==> config.mk <==
export PLATFORM = ihp-sg13g2
export DESIGN_NAME = seg_scan_ctrl
export DESIGN_NICKNAME = d
export VERILOG_FILES = /design/src/rtl/seg_scan_pkg.sv /design/src/rtl/seg_scan_ctrl_hex_seg_decode.sv /design/src/rtl/seg_scan_ctrl.sv
export SDC_FILE = /design/constraint.sdc
export NUM_CORES = 1
export LEC_CHECK = 0
export BUFFER_PORTS_ARGS = -buffer_cell sg13g2_buf_2
export CAP_MARGIN = 5
export CORE_MARGIN = 35
export CORE_UTILIZATION = 45
export DETAILED_ROUTE_END_ITERATION = 6
export PLACE_DENSITY = 0.68
export SLEW_MARGIN = 20
export SYNTH_ARGS = -nofsm -noshare
export SYNTH_HDL_FRONTEND = slang
export SYNTH_HIERARCHICAL = 1
export SYNTH_SLANG_ARGS = --single-unit
==> constraint.sdc <==
create_clock -name clk -period 5.36 [get_ports clk]
set_input_delay 1.072 -clock clk [delete_from_list [all_inputs] [get_ports clk]]
set_output_delay 1.072 -clock clk [all_outputs]
set_load 0.1 [all_outputs]
==> src/rtl/seg_scan_pkg.sv <==
// Shared types and constants for the 7-segment scan controller.
package seg_scan_pkg;

  typedef enum logic [1:0] {
    IDLE  = 2'd0,
    BLANK = 2'd1,
    SHOW  = 2'd2
  } state_t;

  localparam int unsigned HEX_SEG_W = 7;

  // Pattern driven while no digit is being shown (index 0 = seg a)
  localparam logic [0:HEX_SEG_W-1] SEG_BLANK = '0;

  // Hex nibble to segment pattern, abcdefg order, 1 = lit
  localparam logic [0:HEX_SEG_W-1] HEX_SEG [0:15] = '{
    7'b1111110, // 0
    7'b0110000, // 1
    7'b1101101, // 2
    7'b1111001, // 3
    7'b0110011, // 4
    7'b1011011, // 5
    7'b1011111, // 6
    7'b1110000, // 7
    7'b1111111, // 8
    7'b1111011, // 9
    7'b1110111, // A
    7'b0011111, // b
    7'b1001110, // C
    7'b0111101, // d
    7'b1001111, // E
    7'b1000111  // F
  };

endpackage

==> src/rtl/seg_scan_ctrl_hex_seg_decode.sv <==
// Combinational hex digit to 7-segment pattern lookup.
module hex_seg_decode
  import seg_scan_pkg::*;
#(
  parameter int DIGIT_WIDTH   = 4,
  parameter int SEGMENT_WIDTH = 7
) (
  input  logic [DIGIT_WIDTH-1:0]   value,
  output logic [0:SEGMENT_WIDTH-1] seg
);

  logic [3:0]             nib;
  logic [0:HEX_SEG_W-1]   pat;

  // Table lookup on the low nibble of the digit value
  always_comb begin
    nib = 4'(value);
    pat = HEX_SEG[nib];
  end

  if (SEGMENT_WIDTH <= HEX_SEG_W) begin : g_narrow
    assign seg = pat[0:SEGMENT_WIDTH-1];
  end else begin : g_wide
    assign seg = {pat, {(SEGMENT_WIDTH-HEX_SEG_W){1'b0}}};
  end

endmodule

==> src/rtl/seg_scan_ctrl.sv <==
// Time-multiplexed common-anode 7-segment scan controller.
// Each digit slot is REFRESH_DIV cycles: BLANK_CYCLES dead time (all anodes
// off, segment bus already settled) followed by SHOW (one anode low).
// Digit values are double-buffered: load fills pending, and pending moves
// to active only at frame start.
// Optional: define LEADING_ZERO_BLANK_EN to suppress leading zero digits.
module seg_scan_ctrl
  import seg_scan_pkg::*;
#(
  parameter int NUM_DIGITS    = 4,
  parameter int DIGIT_WIDTH   = 4,
  parameter int SEGMENT_WIDTH = 7,
  parameter int REFRESH_DIV   = 100000,
  parameter int BLANK_CYCLES  = 1000
) (
  input  logic                              clk,
  input  logic                              rst,
  input  logic                              en,
  input  logic                              load,
  input  logic [NUM_DIGITS*DIGIT_WIDTH-1:0] digits,
  output logic [0:SEGMENT_WIDTH-1]          seg,
  output logic [NUM_DIGITS-1:0]             an,
  output logic [$clog2(NUM_DIGITS)-1:0]     digit_idx,
  output logic                              frame_done
);

  localparam int IDX_W = $clog2(NUM_DIGITS);
  localparam int CNT_W = $clog2(REFRESH_DIV);
  localparam int BUF_W = NUM_DIGITS*DIGIT_WIDTH;

  localparam logic [CNT_W-1:0] BLANK_LAST = CNT_W'(BLANK_CYCLES - 1);
  localparam logic [CNT_W-1:0] SLOT_LAST  = CNT_W'(REFRESH_DIV - 1);
  localparam logic [IDX_W-1:0] IDX_LAST   = IDX_W'(NUM_DIGITS - 1);

  state_t                   state, state_n;
  logic [CNT_W-1:0]         cnt, cnt_n;
  logic [IDX_W-1:0]         idx_n;
  logic [BUF_W-1:0]         pending, active, active_n;
  logic                     xfer;
  logic                     enter_blank;
  logic [DIGIT_WIDTH-1:0]   cur_digit;
  logic [0:SEGMENT_WIDTH-1] dec_seg;
  logic [0:SEGMENT_WIDTH-1] seg_n;
  logic                     blank_sel;

  // Next-state, slot counter and frame-boundary transfer decisions
  always_comb begin
    state_n     = state;
    cnt_n       = cnt;
    idx_n       = digit_idx;
    xfer        = 1'b0;
    enter_blank = 1'b0;
    frame_done  = 1'b0;
    if (!en) begin
      state_n = IDLE;
      cnt_n   = '0;
      idx_n   = '0;
    end else begin
      unique case (state)
        IDLE: begin
          state_n     = BLANK;
          cnt_n       = '0;
          idx_n       = '0;
          xfer        = 1'b1;
          enter_blank = 1'b1;
        end
        BLANK: begin
          cnt_n = cnt + 1'b1;
          if (cnt == BLANK_LAST) state_n = SHOW;
        end
        SHOW: begin
          if (cnt == SLOT_LAST) begin
            cnt_n       = '0;
            state_n     = BLANK;
            enter_blank = 1'b1;
            if (digit_idx == IDX_LAST) begin
              idx_n      = '0;
              xfer       = 1'b1;
              frame_done = 1'b1;
            end else begin
              idx_n = digit_idx + 1'b1;
            end
          end else begin
            cnt_n = cnt + 1'b1;
          end
        end
        default: begin
          state_n = IDLE;
          cnt_n   = '0;
          idx_n   = '0;
        end
      endcase
    end
  end

  // The segment pattern is latched on BLANK entry, so it is decoded from the
  // values active and digit_idx are about to take, not their current ones.
  always_comb begin
    active_n  = xfer ? pending : active;
    cur_digit = active_n[idx_n*DIGIT_WIDTH +: DIGIT_WIDTH];
  end

  hex_seg_decode #(
    .DIGIT_WIDTH   (DIGIT_WIDTH),
    .SEGMENT_WIDTH (SEGMENT_WIDTH)
  ) u_dec (
    .value (cur_digit),
    .seg   (dec_seg)
  );

`ifdef LEADING_ZERO_BLANK_EN
  logic [NUM_DIGITS-1:0] zero_above;
  logic                  lz_acc;

  // zero_above[i]: digit i and every more-significant digit are zero
  always_comb begin
    zero_above = '0;
    lz_acc     = 1'b1;
    for (int unsigned k = 0; k < NUM_DIGITS; k++) begin
      lz_acc     = lz_acc & (active_n[(NUM_DIGITS-1-k)*DIGIT_WIDTH +: DIGIT_WIDTH] == '0);
      zero_above = {zero_above[NUM_DIGITS-2:0], lz_acc};
    end
  end

  assign blank_sel = zero_above[idx_n] && (idx_n != '0);
`else
  assign blank_sel = 1'b0;
`endif

  // Final pattern for the upcoming slot
  always_comb begin
    seg_n = blank_sel ? SEGMENT_WIDTH'(SEG_BLANK) : dec_seg;
  end

  // State, counter, buffers and registered segment bus
  always_ff @(posedge clk) begin
    if (rst) begin
      state     <= IDLE;
      cnt       <= '0;
      digit_idx <= '0;
      pending   <= '0;
      active    <= '0;
      seg       <= '0;
    end else begin
      state     <= state_n;
      cnt       <= cnt_n;
      digit_idx <= idx_n;
      if (load) pending <= digits;
      if (xfer) active  <= pending;
      if (!en)              seg <= '0;
      else if (enter_blank) seg <= seg_n;
    end
  end

  // Only the current digit's anode is driven low, and only during SHOW
  always_comb begin
    an = '1;
    if (state == SHOW) an[digit_idx] = 1'b0;
  end

endmodule

==> ihp-sg13g2_excerpts/config.mk <==
# From ihp-sg13g2/config.mk (excerpt)
# The design's config.mk overrides what is set with ?=.
export DONT_USE_CELLS += \
sg13g2_lgcp_1 \
sg13g2_sighold \
sg13g2_slgcp_1 \
sg13g2_dfrbp_2
export IO_PLACER_V ?= Metal2
export IO_PLACER_H ?= Metal3
export CORE_MARGIN ?= 17.5
export PLACE_DENSITY ?= 0.65
export MIN_ROUTING_LAYER    ?= Metal2
export MAX_ROUTING_LAYER    ?= Metal5
==> ihp-sg13g2_excerpts/tech.lef <==
# From ihp-sg13g2/lef/sg13g2_tech.lef (excerpt)
LAYER Metal1
  TYPE ROUTING ;
  DIRECTION HORIZONTAL ;
  PITCH 0.42 ;
  WIDTH 0.16 ;
END Metal1
LAYER Metal2
  TYPE ROUTING ;
  DIRECTION VERTICAL ;
  PITCH 0.48 ;
  WIDTH 0.20 ;
END Metal2
LAYER Metal3
  TYPE ROUTING ;
  DIRECTION HORIZONTAL ;
  PITCH 0.42 ;
  WIDTH 0.20 ;
END Metal3
LAYER Metal4
  TYPE ROUTING ;
  DIRECTION VERTICAL ;
  PITCH 0.48 ;
  WIDTH 0.20 ;
END Metal4
LAYER Metal5
  TYPE ROUTING ;
  DIRECTION HORIZONTAL ;
  PITCH 0.42 ;
  WIDTH 0.20 ;
END Metal5
# From ihp-sg13g2/lef/sg13g2_stdcell.lef (excerpt)
SITE CoreSite
  CLASS CORE ;
  SIZE 0.48 BY 3.78 ;
END CoreSite
==> ihp-sg13g2_excerpts/setRC.tcl <==
# From ihp-sg13g2/setRC.tcl (excerpt)
# kohm/um and pF/um, for estimates until the routed wires are extracted.
set_layer_rc -layer Metal2 -resistance 2.53519E-03 -capacitance 1.69121E-04
set_layer_rc -layer Metal3 -resistance 1.54329E-03 -capacitance 1.82832E-04
set_layer_rc -layer Metal4 -resistance 6.31424E-04 -capacitance 1.66454E-04
set_layer_rc -layer Metal5 -resistance 6.84051E-04 -capacitance 8.57431E-05
set_wire_rc -signal -resistance 2.07259E-03 -capacitance 1.73072E-04
set_wire_rc -clock -resistance 2.48603E-03 -capacitance 1.44812E-04
==> ihp-sg13g2_excerpts/cells.lib <==
/* An excerpt, not the whole library; the values are those that the flow read. It holds, for a
   selection of cell families, the type with the most total area after synthesis (run 1). Some cells
   of the worst setup path after layout (run 1) are included. Delay tables are given for some arcs
   of that path, cut to the rows and columns near its slews and loads. Of an arc's conditions, only
   those that set its delay on the path are kept. Further tables are examples, with their first few
   index points only. Other cells, attributes and tables are omitted. */
/* ihp-sg13g2/lib/sg13g2_stdcell_typ_1p20V_25C.lib */
library (sg13g2_stdcell_typ_1p20V_25C) {
  delay_model : table_lookup;
  capacitive_load_unit (1,pf);
  leakage_power_unit : "1pW";
  time_unit : "1ns";
  voltage_unit : "1V";
  nom_temperature : 25;
  nom_voltage : 1.2;
  operating_conditions (sg13g2_stdcell_typ_1p20V_25C) {
    process : 1;
    temperature : 25;
    voltage : 1.2;
  }
  power_lut_template (POWER_7x7ds1) {
    variable_1 : input_transition_time;
    variable_2 : total_output_net_capacitance;
  }
  lu_table_template (TIMING_DELAY_7x7ds1) {
    variable_1 : input_net_transition;
    variable_2 : total_output_net_capacitance;
  }
  power_lut_template (passive_POWER_7x1ds1) {
    variable_1 : input_transition_time;
  }
  cell (sg13g2_a21oi_1) {
    area : 9.072;
    cell_leakage_power : 114.477;
    pin (Y) {
      direction : "output";
      function : "!((A1*A2)+B1)";
      max_capacitance : 0.3;
    }
    pin (A1) {
      direction : "input";
      capacitance : 0.00301392;
    }
    pin (A2) {
      direction : "input";
      capacitance : 0.00304949;
    }
    pin (B1) {
      direction : "input";
      capacitance : 0.00287829;
    }
  }
  cell (sg13g2_a221oi_1) {
    area : 14.5152;
    pin (Y) {
      direction : "output";
      function : "!((A1*A2)+(B1*B2)+C1)";
      max_capacitance : 0.3;
      timing () {
        related_pin : "A1";
        timing_sense : negative_unate;
        timing_type : combinational;
        when : "(A2 * B1 * !B2 * !C1)";
        cell_rise (TIMING_DELAY_7x7ds1) {
          index_1 ("0.0186, 0.0966, 0.174");
          index_2 ("0.001, 0.0234");
          values ( \
            "0.10679, 0.30735", \
            "0.135137, 0.3378", \
            "0.154811, 0.360753" \
          );
        }
      }
    }
    pin (A1) {
      direction : "input";
      capacitance : 0.00296655;
    }
    pin (A2) {
      direction : "input";
      capacitance : 0.00300247;
    }
    pin (B1) {
      direction : "input";
      capacitance : 0.00292453;
    }
    pin (B2) {
      direction : "input";
      capacitance : 0.00302059;
    }
    pin (C1) {
      direction : "input";
      capacitance : 0.0028559;
    }
  }
  cell (sg13g2_and2_1) {
    area : 9.072;
    pin (X) {
      direction : "output";
      function : "(A*B)";
      max_capacitance : 0.3;
      timing () {
        related_pin : "B";
        timing_sense : positive_unate;
        timing_type : combinational;
        cell_rise (TIMING_DELAY_7x7ds1) {
          index_1 ("0.0186, 0.0966");
          index_2 ("0.001, 0.0234");
          values ( \
            "0.0708644, 0.139707", \
            "0.101782, 0.171414" \
          );
        }
      }
    }
    pin (A) {
      direction : "input";
      capacitance : 0.00254256;
    }
    pin (B) {
      direction : "input";
      capacitance : 0.00253612;
    }
  }
  cell (sg13g2_buf_1) {
    area : 7.2576;
    pin (X) {
      direction : "output";
      function : "A";
      max_capacitance : 0.3;
      timing () {
        related_pin : "A";
        timing_sense : positive_unate;
        timing_type : combinational;
        cell_fall (TIMING_DELAY_7x7ds1) {
          index_1 ("0.0186, 0.0966, 0.174");
          index_2 ("0.001, 0.0234, 0.039");
          values ( \
            "0.0526983, 0.107891, 0.142774", \
            "0.0854813, 0.142136, 0.177085", \
            "0.105421, 0.163464, 0.198522" \
          );
        }
      }
    }
    pin (A) {
      direction : "input";
      capacitance : 0.00226339;
    }
  }
  cell (sg13g2_dfrbpq_1) {
    area : 48.9888;
    cell_leakage_power : 510.516;
    pin (Q) {
      direction : "output";
      function : "IQ";
      max_capacitance : 0.3;
    }
    pin (CLK) {
      direction : "input";
      capacitance : 0.00276968;
      internal_power () {
        rise_power (passive_POWER_7x1ds1) {
          index_1 ("0.0186, 0.0966");
          values ( \
            "0.0110468, 0.0106605" \
          );
        }
      }
    }
    pin (D) {
      direction : "input";
      capacitance : 0.00141962;
    }
    pin (RESET_B) {
      direction : "input";
      capacitance : 0.00508666;
    }
    ff (IQ,IQN) {
      clear : "RESET_B'";
      clocked_on : "CLK";
      next_state : "D";
    }
  }
  cell (sg13g2_mux2_2) {
    area : 19.9584;
    cell_leakage_power : 309.292;
    pin (X) {
      direction : "output";
      function : "(!S*A0)+(S*A1)";
      max_capacitance : 0.6;
      internal_power () {
        related_pin : "S";
        rise_power (POWER_7x7ds1) {
          index_1 ("0.0186, 0.0966");
          index_2 ("0.001, 0.0468");
          values ( \
            "0.0128324, 0.0136033", \
            "0.0127998, 0.0135162" \
          );
        }
      }
    }
    pin (A0) {
      direction : "input";
      capacitance : 0.00277208;
    }
    pin (A1) {
      direction : "input";
      capacitance : 0.00287527;
    }
    pin (S) {
      direction : "input";
      capacitance : 0.00504218;
    }
  }
  cell (sg13g2_mux4_1) {
    area : 38.1024;
    pin (X) {
      direction : "output";
      function : "(A0*(!S0*!S1))+(A1*(S0*!S1))+(A2*(!S0*S1))+(A3*(S0*S1))";
      max_capacitance : 0.3;
      timing () {
        related_pin : "A1";
        timing_sense : positive_unate;
        timing_type : combinational;
        cell_fall (TIMING_DELAY_7x7ds1) {
          index_1 ("0.0186, 0.0966, 0.174");
          index_2 ("0.001, 0.0234");
          values ( \
            "0.161784, 0.241322", \
            "0.192336, 0.271941", \
            "0.216692, 0.296882" \
          );
        }
      }
    }
    pin (A0) {
      direction : "input";
      capacitance : 0.0027824;
    }
    pin (A1) {
      direction : "input";
      capacitance : 0.00275974;
    }
    pin (A2) {
      direction : "input";
      capacitance : 0.00278105;
    }
    pin (A3) {
      direction : "input";
      capacitance : 0.00284281;
    }
    pin (S0) {
      direction : "input";
      capacitance : 0.00824878;
    }
    pin (S1) {
      direction : "input";
      capacitance : 0.00501805;
    }
  }
  cell (sg13g2_nand2_1) {
    area : 7.2576;
    cell_leakage_power : 81.2456;
    pin (Y) {
      direction : "output";
      function : "!(A*B)";
      max_capacitance : 0.3;
    }
    pin (A) {
      direction : "input";
      capacitance : 0.00288593;
    }
    pin (B) {
      direction : "input";
      capacitance : 0.00297812;
    }
  }
  cell (sg13g2_nor2b_1) {
    area : 9.072;
    cell_leakage_power : 130.258;
    pin (Y) {
      direction : "output";
      function : "!(A+!B_N)";
      max_capacitance : 0.3;
    }
    pin (A) {
      direction : "input";
      capacitance : 0.00292348;
    }
    pin (B_N) {
      direction : "input";
      capacitance : 0.00226593;
    }
  }
  cell (sg13g2_or2_1) {
    area : 9.072;
    pin (X) {
      direction : "output";
      function : "(A+B)";
      max_capacitance : 0.3;
      timing () {
        related_pin : "A";
        timing_sense : positive_unate;
        timing_type : combinational;
        cell_rise (TIMING_DELAY_7x7ds1) {
          index_1 ("0.0186, 0.0966, 0.174");
          index_2 ("0.001, 0.0234");
          values ( \
            "0.0563667, 0.122341", \
            "0.0935304, 0.160028", \
            "0.117497, 0.184864" \
          );
        }
      }
    }
    pin (A) {
      direction : "input";
      capacitance : 0.00246875;
    }
    pin (B) {
      direction : "input";
      capacitance : 0.00229712;
    }
  }
}
; Cells and area after synthesis (run 1), for the excerpt's cell types
[synth_cell_usage]
columns = lib_cell, count, total_area_um2
row1 = dfrbpq_1, 60, 2939.3
row2 = mux2_2, 12, 239.5
row3 = nand2_1, 33, 239.5
row4 = nor2b_1, 21, 190.5
row5 = a21oi_1, 20, 181.4
row6 = mux4_1, 4, 152.4
row7 = and2_1, 14, 127.0
row8 = buf_1, 10, 72.6
row9 = a221oi_1, 4, 58.1
row10 = or2_1, 2, 18.1
row11 = other types (24), 130, 1467.7
row12 = all cells, 310, 5686.2

; Worst setup path after layout (run 1), arc by arc
; With extracted wires. A load is pins plus wire; the timer also models wire resistance, so a delay can differ from the table's value at that load.
[layout_path_start]
path_type = input -> register
input_arrival_ns = 1.0720
[layout_path_arcs]
columns = lib_cell, pins, edge_in_out, wire_delay_in_ns, input_slew_ns, load_pF, cell_delay_ns
row1 = buf_2, A -> X, rise -> rise, 0.0001, 0.0002, 0.0273, 0.0872
row2 = and4_1, A -> X, rise -> rise, 0.0003, 0.0644, 0.0066, 0.1522
row3 = and4_1, D -> X, rise -> rise, 0.0001, 0.0524, 0.0126, 0.1948
row4 = or2_1, A -> X, rise -> rise, 0.0002, 0.0785, 0.0123, 0.1182
row5 = buf_1, A -> X, rise -> rise, 0.0002, 0.0592, 0.0465, 0.1972
row6 = buf_1, A -> X, rise -> rise, 0.0007, 0.1943, 0.0495, 0.2474
row7 = mux2_2, S -> X, rise -> fall, 0.0002, 0.2065, 0.0070, 0.2313
row8 = mux4_1, A1 -> X, fall -> fall, 0.0001, 0.0422, 0.0196, 0.2370
row9 = buf_1, A -> X, fall -> fall, 0.0002, 0.0992, 0.0335, 0.1654
row10 = and2_1, B -> X, fall -> fall, 0.0002, 0.1095, 0.0149, 0.1370
row11 = a221oi_1, A1 -> Y, fall -> rise, 0.0001, 0.0564, 0.0050, 0.1568
row12 = mux2_1, A1 -> X, rise -> rise, 0.0000, 0.1310, 0.0033, 0.1246
row13 = and2_1, B -> X, rise -> rise, 0.0000, 0.0374, 0.0016, 0.0801
[layout_capture]
arrival_time_ns = 3.2034
required_ns = 5.5718
path_slack_ns = 2.3683

==> flow_summary.yaml, run 1 <==
place:
  place.gp.congestion: 0.515
  hpwlAfterDp_mm: 7.19
  pre_cts_slack_ps: 2070
  port_buffers: 33
clock_network:
  cts_setup_buffers: 0
  ctsHoldBuffers: 0
  path_clk_slew_ps: 30
  cts.path.max_buffers: 2
  numCtsBuffers: 17
  post_cts_resized: 0
  cts.htree.levels: 4
  clkLatencyLatePin_ps: 330
  cts_root_buf: "buf_4"
  cts_tree: "built"
  cts_sinks: 60
critical_path:
  cp.arrival_ps: 3200
  required_ps: 5570
  crit_family: "buffers and inverters"
  crit_slowest_cell: "buf_1"
  path_cells: "buf_2 > and4_1 > and4_1 > or2_1 > buf_1 > buf_1 > mux2_2 > mux4_1 > buf_1 > and2_1 > a221oi_1 > mux2_1 > and2_1"
  start_kind: "primary input"
  worstSetupPathType: "in -> reg"
  endpoint_kind: "register"
  crit_path_max_incr_delay_ps: 250
  cp_common_cell: "buf_1"
  cp_max_fo: 8
  path_buf_inv: 4
routing:
  wl_metal4_um: 178
  wl_per_cell_um: 21.6
  wl_metal3_mm: 4.49
  drc: 0
  firstDrtPassIters: 4
  drt_iter0_drc: 120
  top_layer_used: "Metal5"
  routed_via_density: 5.43
  drt-metal2-wl_mm: 4.45
  routed_wl_mm: 9.12
  dr_total_vias: 2298
  ant_nets: 0
sta:
  relSlewSlack: 0.794
  finClkSkew_ps: 1.87
  hold_viol: 0
  setup_viol: 0
  drv_fanout: 1
  final.min_clock_period_ps: 2990
  fin_tns_setup_ps: 0
  fmax_mhz: 334
  hold_slack_ps: 296
  period_share: 0.558
  rsz0062_at_grt: "no"
  setup_slack_ps: 2370
  tightest_slew_ps: 516
  drv_slew: 0
final_layout:
  n_antenna_cell: 0
  n_fill_cell: 646
  num-nets-final: 441
  final_core_util: 0.567
  syn_to_final_growth_pct: 18.5
  drive_above_1_share: 0.163
power_and_ir_drop:
  finalPower_mw: 1.04
  leakage_nw: 355
  power.ir.vdd_worst_v: 0.00220
  p_per_area_mw_per_mm2: 154
global_route:
  grt_use_total: 0.0382
  grt_pass1_wl_mm: 14.5
  grt_pass1_vias: 2324
  grt_max_degree: 17
  antenna_found_initial: 0
  grt_overflow: 0
run_status:
  violations: "max-fanout violations"
  status: "finished with violations"
floorplanning:
  rows: 28
  taps: 0
  core_mm2: 0.0119
  start_util: 0.478
  ioPinCount: 34
  dieArea_mm2: 0.0333
  die_h_um: 182
  fp.dieW_um: 182
synthesis:
  yosys_warnings: 4
  ys_types: 34
  syn_avg_cell_area_um2: 18.3
  synth_cells: 310
  ys_seq_area_frac: 0.517
  synth-seq-cells: 60
  synth_area_mm2: 0.00569
  synth.area.top_cells: "dfrbpq_1, mux2_2, nand2_1, mux2_1, nand2b_1"
  synth_top_area_share: 0.517
  yosysTopAreaCell: "dfrbpq_1"
run:
  maxCapViolCount: 0
min_path:
  min_path_type: "reg -> reg"
-- worst paths after layout --
path / from / endpoint / slack, ps / cells after the start
setup reg to reg: cnt[0] / seg[0] / 2710 / 13
hold / removal: cnt[0] / cnt[0] / 300 / 1
hold reg to reg: cnt[0] / cnt[0] / 300 / 1
setup / recovery: en / seg[0] / 2370 / 13
-- cell type report --
type / instances / area [um2] / share of cell area
flip-flops and latches: 60 / 2940 / 0.436
clock buffers: 17 / 392 / 0.0582
repair buffers: 48 / 408 / 0.0606
clock inverters: 4 / 21.8 / 0.00323
inverters: 8 / 43.5 / 0.00646
tie cells: 60 / 435 / 0.0646
multi-input cells: 226 / 2500 / 0.371
-- cells by family after synthesis --
group,count (synthesis),synth area share
and+or+nand+nor,147,0.230
buffers and inverters,23,0.0424
AOI/OAI and AO/OA,36,0.0638
DFF,60,0.517
muxes,28,0.107
other,1,0.00128
xor gates and xnor gates,15,0.0383
-- state kept, by name, summed over array words and instances, names as in the netlist --
| name | cells |
|---|---|
| digit_idx | 2 |
| cnt | 17 |
| state | 2 |
| pending | 16 |
| seg | 7 |
| active | 16 |
-- worst reg2reg max path: stages (launching register included) --
cell and delay [ps]:
dfrbpq_1 210, and3_1 190, and2_1 210, and4_1 230, or2_1 120, buf_1 200
buf_1 250, mux2_2 230, mux4_1 240, buf_1 170, and2_1 140, a221oi_1 160
mux2_1 120, and2_1 80
-- stage by stage --
stage	instances	instance area [um2]
after global placement	402	6330
after global routing	423	6740
after CTS	423	6740
after detailed placement	402	6330
final	423	6740
after floorplan	369	6110
-- layout by cell type (no fill, tap or decap) --
cell type / count
a21o_1: 1
a21oi_1: 20
a21oi_2: 1
a221oi_1: 4
a22oi_1: 3
and2_1: 14
and3_1: 2
and4_1: 2
buf_1: 15
buf_2: 33
buf_4: 1
buf_8: 16
dfrbpq_1: 60
inv_1: 12
mux2_1: 12
mux2_2: 12
mux4_1: 4
nand2_1: 33
nand2b_1: 22
nand2b_2: 1
nand3_1: 6
nand4_1: 8
nor2_1: 24
nor2b_1: 21
nor2b_2: 2
nor3_1: 4
nor4_1: 3
nor4_2: 2
o21ai_1: 7
or2_1: 2
or2_2: 1
tiehi: 60
xnor2_1: 5
xor2_1: 10
-- layer usage --
layer,global-route usage,vias to the layer above
Metal1,-,1269
Metal2,0.0860,980
Metal3,0.0680,47
Metal4,0.000648,2
Metal5,0,-
-- where the power goes --
part	internal (mW)	switching (mW)	total (mW)
logic	0.0278	0.0340	0.0618
clock network	0.226	0.123	0.350
registers	0.621	0.00397	0.625
-- cell usage after synthesis --
cell type and instances:
xnor2_1 5, buf_1 10, buf_8 3, mux2_1 12, mux2_2 12, mux4_1 4
and2_1 14, a221oi_1 4, a21oi_2 1, nor2b_2 2, dfrbpq_1 60, tiehi 1
nor3_1 4, a22oi_1 3, buf_2 1, nand3_1 6, o21ai_1 7, a21oi_1 20
a21o_1 1, and3_1 2, nand2_1 33, inv_1 8, nand4_1 8, nor2_1 24
buf_16 1, nor2b_1 21, or2_2 1, nor4_1 3, or2_1 2, nand2b_1 22
and4_1 2, xor2_1 10, nor4_2 2, nand2b_2 1
(Power assumes the default switching activity.)
==> run 2: changes to the inputs <==
--- a/config.mk
+++ b/config.mk
@@ -5,12 +5,13 @@
 export SDC_FILE = /design/constraint.sdc
 export NUM_CORES = 1
 export LEC_CHECK = 0
+export ABC_AREA = 1
 export BUFFER_PORTS_ARGS = -buffer_cell sg13g2_buf_2
 export CAP_MARGIN = 5
 export CORE_MARGIN = 35
 export CORE_UTILIZATION = 45
 export DETAILED_ROUTE_END_ITERATION = 6
-export PLACE_DENSITY = 0.68
+export PLACE_DENSITY = 0.7
 export SLEW_MARGIN = 20
 export SYNTH_ARGS = -nofsm -noshare
 export SYNTH_HDL_FRONTEND = slang
==> constraint.sdc (replaced) <==
create_clock -name clk -period 2.5 [get_ports clk]
set_input_delay 0.5 -clock clk [delete_from_list [all_inputs] [get_ports clk]]
set_output_delay 0.5 -clock clk [all_outputs]
set_load 0.1 [all_outputs]
==> run 2 against run 1 <==
  * The flow still finishes with violations (max-fanout violations)
  * Combinational power increased to 2.9 times the previous value
  * Utilization decreased by 0.48 points
  * Critical endpoint is now seg[3]
  * Global-route usage increased by 0.37 points
  * Critical path depth increased by 6
  * Flip-flop and latch count unchanged
  * First-iteration DRC count decreased by 34%
==> flow_summary.yaml, run 2 <==
critical_path:
  cp.depth: 19
  worstSetupPathType: "reg -> reg"
  cp_max_fo: 8
  cp.arrival_ps: 2390
  start_kind: "register"
  crit_slowest_cell: "dfrbpq_1"
  rrSetupSlack_ps: 320
  crit_end: "seg[3]"
  regToRegStartpoint: "cnt[0]"
  endpoint_kind: "register"
  cp_common_cell: "nand2_1"
  path_buf_inv: 3
  crit_family: "simple AND/OR/NAND/NOR gates"
  required_ps: 2710
  r2r_end: "seg[3]"
  path_cells: "nand2_2 > nor2_2 > nand2_1 > nor3_2 > nand2_1 > nand2_1 > nand2_1 > o21ai_1 > buf_2 > buf_1 > nand2_1 > nand3_1 > nand2_1 > inv_1 > nand2_1 > nor2_1 > nor2_2 > o21ai_1 > a21oi_1"
  rr_worst_depth: 19
  crit_path_max_incr_delay_ps: 200
  cp-startpoint: "cnt[0]"
routing:
  wl_per_cell_um: 19.2
  firstDrtPassIters: 4
  ant_nets: 0
  routed_wl_mm: 10.2
  drt_iter0_drc: 79
  routed_via_density: 5.22
  dr_total_vias: 2762
  drc: 0
clock_network:
  ctsHoldBuffers: 0
  cts.htree.levels: 4
  cts_sinks: 60
  numCtsBuffers: 17
  cts_root_buf: "buf_4"
  clkLatencyLatePin_ps: 330
  cts_tree: "built"
  cts.path.max_buffers: 2
  path_clk_slew_ps: 30
synthesis:
  synth.area.top_cells: "dfrbpq_1, nand2_1, nor2_1, inv_1, a21oi_1"
  synth_area_mm2: 0.00578
  synth_top_area_share: 0.509
  synth_cells: 407
  yosysMostFrequentCell: "nand2_1"
  syn_avg_cell_area_um2: 14.2
  ys_types: 26
  synth_top_flop_cell: "dfrbpq_1"
  yosysTopAreaCell: "dfrbpq_1"
  netlist_top_cells_count: "nand2_1, dfrbpq_1, inv_1, nor2_1"
  yosys_warnings: 4
  ys_seq_area_frac: 0.509
  synth-seq-cells: 60
floorplanning:
  die_h_um: 183
  start_util: 0.465
  taps: 0
  ioPinCount: 34
  core_mm2: 0.0124
  dieArea_mm2: 0.0336
  rows: 29
  fp.dieW_um: 183
run_status:
  violations: "max-fanout violations"
  status: "finished with violations"
global_route:
  grt_use_total: 0.0419
  antenna_found_initial: 0
  grt_pass1_wl_mm: 16.4
  grt_max_degree: 17
  grt_pass1_vias: 2798
  grt_overflow: 0
place:
  place.gp.congestion: 0.508
  hpwlAfterDp_mm: 7.93
  port_buffers: 33
sta:
  rsz0062_at_grt: "no"
  drv_fanout: 1
  fmax_mhz: 458
  final.min_clock_period_ps: 2180
  hold_viol: 0
  tightest_slew_ps: 343
  setup_viol: 0
  hold_slack_ps: 283
  drv_slew: 0
  fin_tns_setup_ps: 0
  finClkSkew_ps: 4.68
  period_share: 0.873
  relSlewSlack: 0.863
final_layout:
  seqCellArea_mm2: 0.00294
  syn_to_final_growth_pct: 20.8
  multiInputGateArea_mm2: 0.00240
  top_regs: "cnt (17), active (16), pending (16)"
  num-nets-final: 547
  layout_common_cells: "nand2_1, dfrbpq_1, tiehi"
  drive_above_1_share: 0.142
  n_fill_cell: 724
  top_register: "cnt"
  final_common_cell: "nand2_1"
  n_antenna_cell: 0
  largest_reg_flops: 17
run:
  maxCapViolCount: 0
power_and_ir_drop:
  power.ir.vdd_worst_v: 0.0106
  leakage_nw: 367
  p_per_area_mw_per_mm2: 328
min_path:
  hold_depth: 1
  min_path_type: "reg -> reg"
==> run 2: cell types whose count changed in the layout (fill, tap and decap cells not counted), moves of 18 or more <==
cell      previous run  this run
nor2_1              24        54
nand2b_1            22         3
nand2_1             33        80
inv_1               12        58
nor2b_1             21         3
o21ai_1              7        28
==> run 2: final cells by class <==
cell class              count  share of cell area
clock buffers              17              0.0561
multi-input cells         275               0.343
tie cells                  60              0.0624
inverters                  58              0.0478
flip-flops and latches     60               0.421
repair buffers             55              0.0660
clock inverters             4             0.00312
==> run 2: routing by layer <==
metal	GRT usage	vias up	routed length [um]
Metal5	0	-	0
Metal4	0	0	152
Metal2	0.0969	1198	5050
Metal1	-	1527	-
Metal3	0.0731	37	4950
==> run 2: cell families (layout without fill, tap and decap cells) <==
kind of cell	after synthesis	count (layout)	share of synthesized area
xor+xnor	1	1	0.00251
flops	60	60	0.509
other cells	1	60	0.00126
compound gates	59	59	0.0935
simple gates	215	215	0.317
buf+inv	71	134	0.0772
==> run 2: worst min path at each step <==
stage                     startpoint  endpoint
after floorplan               cnt[0]    cnt[0]
after global placement        cnt[0]    cnt[0]
after detailed placement      cnt[0]    cnt[0]
after CTS                     cnt[0]    cnt[0]
after global routing          cnt[0]    cnt[0]
final                         cnt[0]    cnt[0]
==> run 2: report_power, final <==
part | internal (mW) | switching, mW
clock | 0.486 | 0.274
combinational | 0.0567 | 0.120
sequential | 1.35 | 0.00680
total | 1.89 | 0.401
==> run 2: metrics by stage <==
step / cells / total power [mW] / utilization / cell area (um2) / worst slack (ps)
2_1_floorplan: 466 / 1.50 / - / 6210 / 4.48
3_3_place_gp: 506 / 1.54 / 0.527 / 6540 / 249
3_5_place_dp: 506 / 1.54 / 0.527 / 6540 / 233
4_1_cts: 527 / 2.31 / 0.560 / 6950 / 213
5_1_grt: 529 / 2.37 / 0.562 / 6980 / 56.9
6_report: 529 / 2.29 / 0.562 / 6980 / 318
==> run 2: repair_timing <==
action                                  4_1_cts  5_1_grt
endpoints found under the setup margin        0        7
setup buffers                                 0        2
gates resized for setup                       0        4
==> run 3: changes to the inputs <==
--- a/config.mk
+++ b/config.mk
@@ -5,15 +5,15 @@
 export SDC_FILE = /design/constraint.sdc
 export NUM_CORES = 1
 export LEC_CHECK = 0
-export ABC_AREA = 1
 export BUFFER_PORTS_ARGS = -buffer_cell sg13g2_buf_2
 export CAP_MARGIN = 5
 export CORE_MARGIN = 35
 export CORE_UTILIZATION = 45
 export DETAILED_ROUTE_END_ITERATION = 6
-export PLACE_DENSITY = 0.7
+export PLACE_DENSITY = 0.71
 export SLEW_MARGIN = 20
 export SYNTH_ARGS = -nofsm -noshare
 export SYNTH_HDL_FRONTEND = slang
 export SYNTH_HIERARCHICAL = 1
 export SYNTH_SLANG_ARGS = --single-unit
+export TNS_END_PERCENT = 5
==> run 3 against run 2 <==
  * The flow still finishes with violations (max-fanout violations)
  * Sequential power is essentially flat
  * Die area shrank 0.99%
  * Fmax shrank 4.6%
  * Global-route usage shrank 0.25 points
  * Hold slack gained 19 ps
  * Via count shrank 17%
  * Clock-buffer cell count grew 11
  * Critical path depth shrank 7
  * Utilization grew 1.3 points
  * Clock power grew 9.1%
  * First-iteration DRC count shrank 1.3%
  * Critical endpoint is now seg[1]
  * Largest cell class unchanged
  * Largest power group unchanged
==> flow_summary.yaml, run 3 (synthesis gave the netlist of run 1 again) <==
place:
  port_buffers: 33
  hpwlAfterDp_mm: 7.39
  place.gp.congestion: 0.507
  pre_cts_slack_ps: 140
clock_network:
  path_clk_slew_ps: 30
  cts_root_buf: "buf_4"
  clkLatencyLatePin_ps: 340
  numCtsBuffers: 17
  cts_sinks: 60
  post_cts_resized: 0
  cts.path.max_buffers: 2
  cts.htree.levels: 4
  cts_setup_buffers: 0
  cts_tree: "built"
  ctsHoldBuffers: 0
floorplanning:
  start_util: 0.478
  taps: 0
  die_h_um: 182
  dieArea_mm2: 0.0333
  fp.dieW_um: 182
  ioPinCount: 34
  rows: 28
  core_mm2: 0.0119
critical_path:
  path_buf_inv: 1
  path_cells: "and3_1 > and2_1 > and4_1 > or2_1 > buf_2 > mux2_2 > mux4_1 > nor2b_2 > a21o_1 > a221oi_1 > mux2_1 > and2_1"
  start_kind: "register"
  cp.arrival_ps: 2510
  cp_max_fo: 8
  cp_common_cell: "and2_1"
  regToRegStartpoint: "cnt[0]"
  endpoint_kind: "register"
  crit_family: "simple AND/OR/NAND/NOR gates"
  r2r_end: "seg[1]"
  crit_slowest_cell: "mux4_1"
  crit_path_max_incr_delay_ps: 270
  worstSetupPathType: "reg -> reg"
  rr_worst_depth: 12
  required_ps: 2720
  rrSetupSlack_ps: 210
sta:
  rsz0062_at_grt: "no"
  finClkSkew_ps: 5.07
  drv_fanout: 1
  period_share: 0.915
  tightest_slew_ps: 339
  relSlewSlack: 0.865
  hold_viol: 0
  fmax_mhz: 437
  drv_slew: 0
  fin_tns_setup_ps: 0
  setup_viol: 0
  hold_slack_ps: 302
  setup_slack_ps: 211
  final.min_clock_period_ps: 2290
global_route:
  top_usage_layer: "Metal2"
  gr-usage-metal3: 0.0679
  antenna_found_initial: 0
  use_metal2: 0.0910
  grtUsagemetal4: 0.00104
  grt_pass1_wl_mm: 14.9
  grt_overflow: 0
  grt_max_degree: 17
  grt_use_total: 0.0394
  grt_pass1_vias: 2466
run_status:
  violations: "max-fanout violations"
  status: "finished with violations"
power_and_ir_drop:
  p_comb_frac: 0.058
  pwr-share-seq: 0.582
  switchingPower_mw: 0.375
  leakage_nw: 345
  cell_internal_pwr_mw: 1.93
  p_per_area_mw_per_mm2: 337
  power.ir.vdd_worst_v: 0.00664
  swShare: 0.163
  p_clk_frac: 0.360
final_layout:
  final_common_cell: "tiehi"
  syn_to_final_growth_pct: 20.2
  drive_above_1_share: 0.170
  n_antenna_cell: 0
  largest_reg_flops: 17
  top_regs: "cnt (17), active (16), pending (16)"
  top_register: "cnt"
  layout_common_cells: "tiehi, dfrbpq_1, buf_2"
  num-nets-final: 442
routing:
  wl_metal4_um: 151
  wl_metal3_mm: 4.40
  drt-metal2-wl_mm: 4.85
  dr_total_vias: 2291
  wl_per_cell_um: 21.6
  routed_wl_mm: 9.40
  firstDrtPassIters: 4
  routed_via_density: 5.27
  ant_nets: 0
  drc: 0
  drt_iter0_drc: 78
min_path:
  min_to: "cnt[0]"
  worstHoldStart: "cnt[0]"
  hold_depth: 1
  min_path_type: "reg -> reg"
run:
  maxCapViolCount: 0
-- run 3: final cells by class --
cell class	instances	area, um2
Timing Repair Buffer	49	421
Fill cell	663	5050
Clock inverter	4	21.8
Inverter	8	43.5
Clock buffer	28	472
Tie cell	60	435
Sequential cell	60	2940
Multi-Input combinational cell	226	2500
-- run 3: routing by layer --
layer,share of wire,vias to the layer above
Metal1,-,1279
Metal2,0.52,981
Metal3,0.47,31
Metal4,0.016,0
Metal5,0,-
-- run 3: how the worst max path moves through the flow --
stage          slack, ps   start  depth (start not counted)  endpoint
3_5_place_dp         140      en                         12    seg[1]
3_3_place_gp         180      en                         12    seg[3]
4_1_cts              210  cnt[0]                         12    seg[1]
2_1_floorplan         10      en                         12    seg[1]
6_report             210  cnt[0]                         12    seg[1]
5_1_grt               30  cnt[0]                         12    seg[3]
-- run 3: power by group through the flow --
stage	logic (mW)	registers, mW	clock network [mW]
after floorplan	0.0927	1.37	0
after global placement	0.130	1.35	0
after detailed placement	0.132	1.35	0
after CTS	0.133	1.34	0.848
after global routing	0.147	1.34	0.890
final	0.133	1.34	0.829
-- run 3: worst register-to-register path: cells and delay by family, from the launching register on --
family | cells | stage delay, ps
AND/OR/NAND/NOR | 6 | 940
multiplexers | 3 | 600
AO/OA/AOI/OAI | 2 | 250
flip-flops | 1 | 220
buffers and inverters | 1 | 150
-- run 3: per-stage QoR --
stage,util,area (um2),total power [mW],cells
floorplan,-,6120,1.46,369
global placement,0.533,6340,1.48,403
detailed placement,0.533,6340,1.49,403
CTS,0.575,6830,2.32,435
global route,0.575,6830,2.38,435
finish,0.575,6830,2.30,435
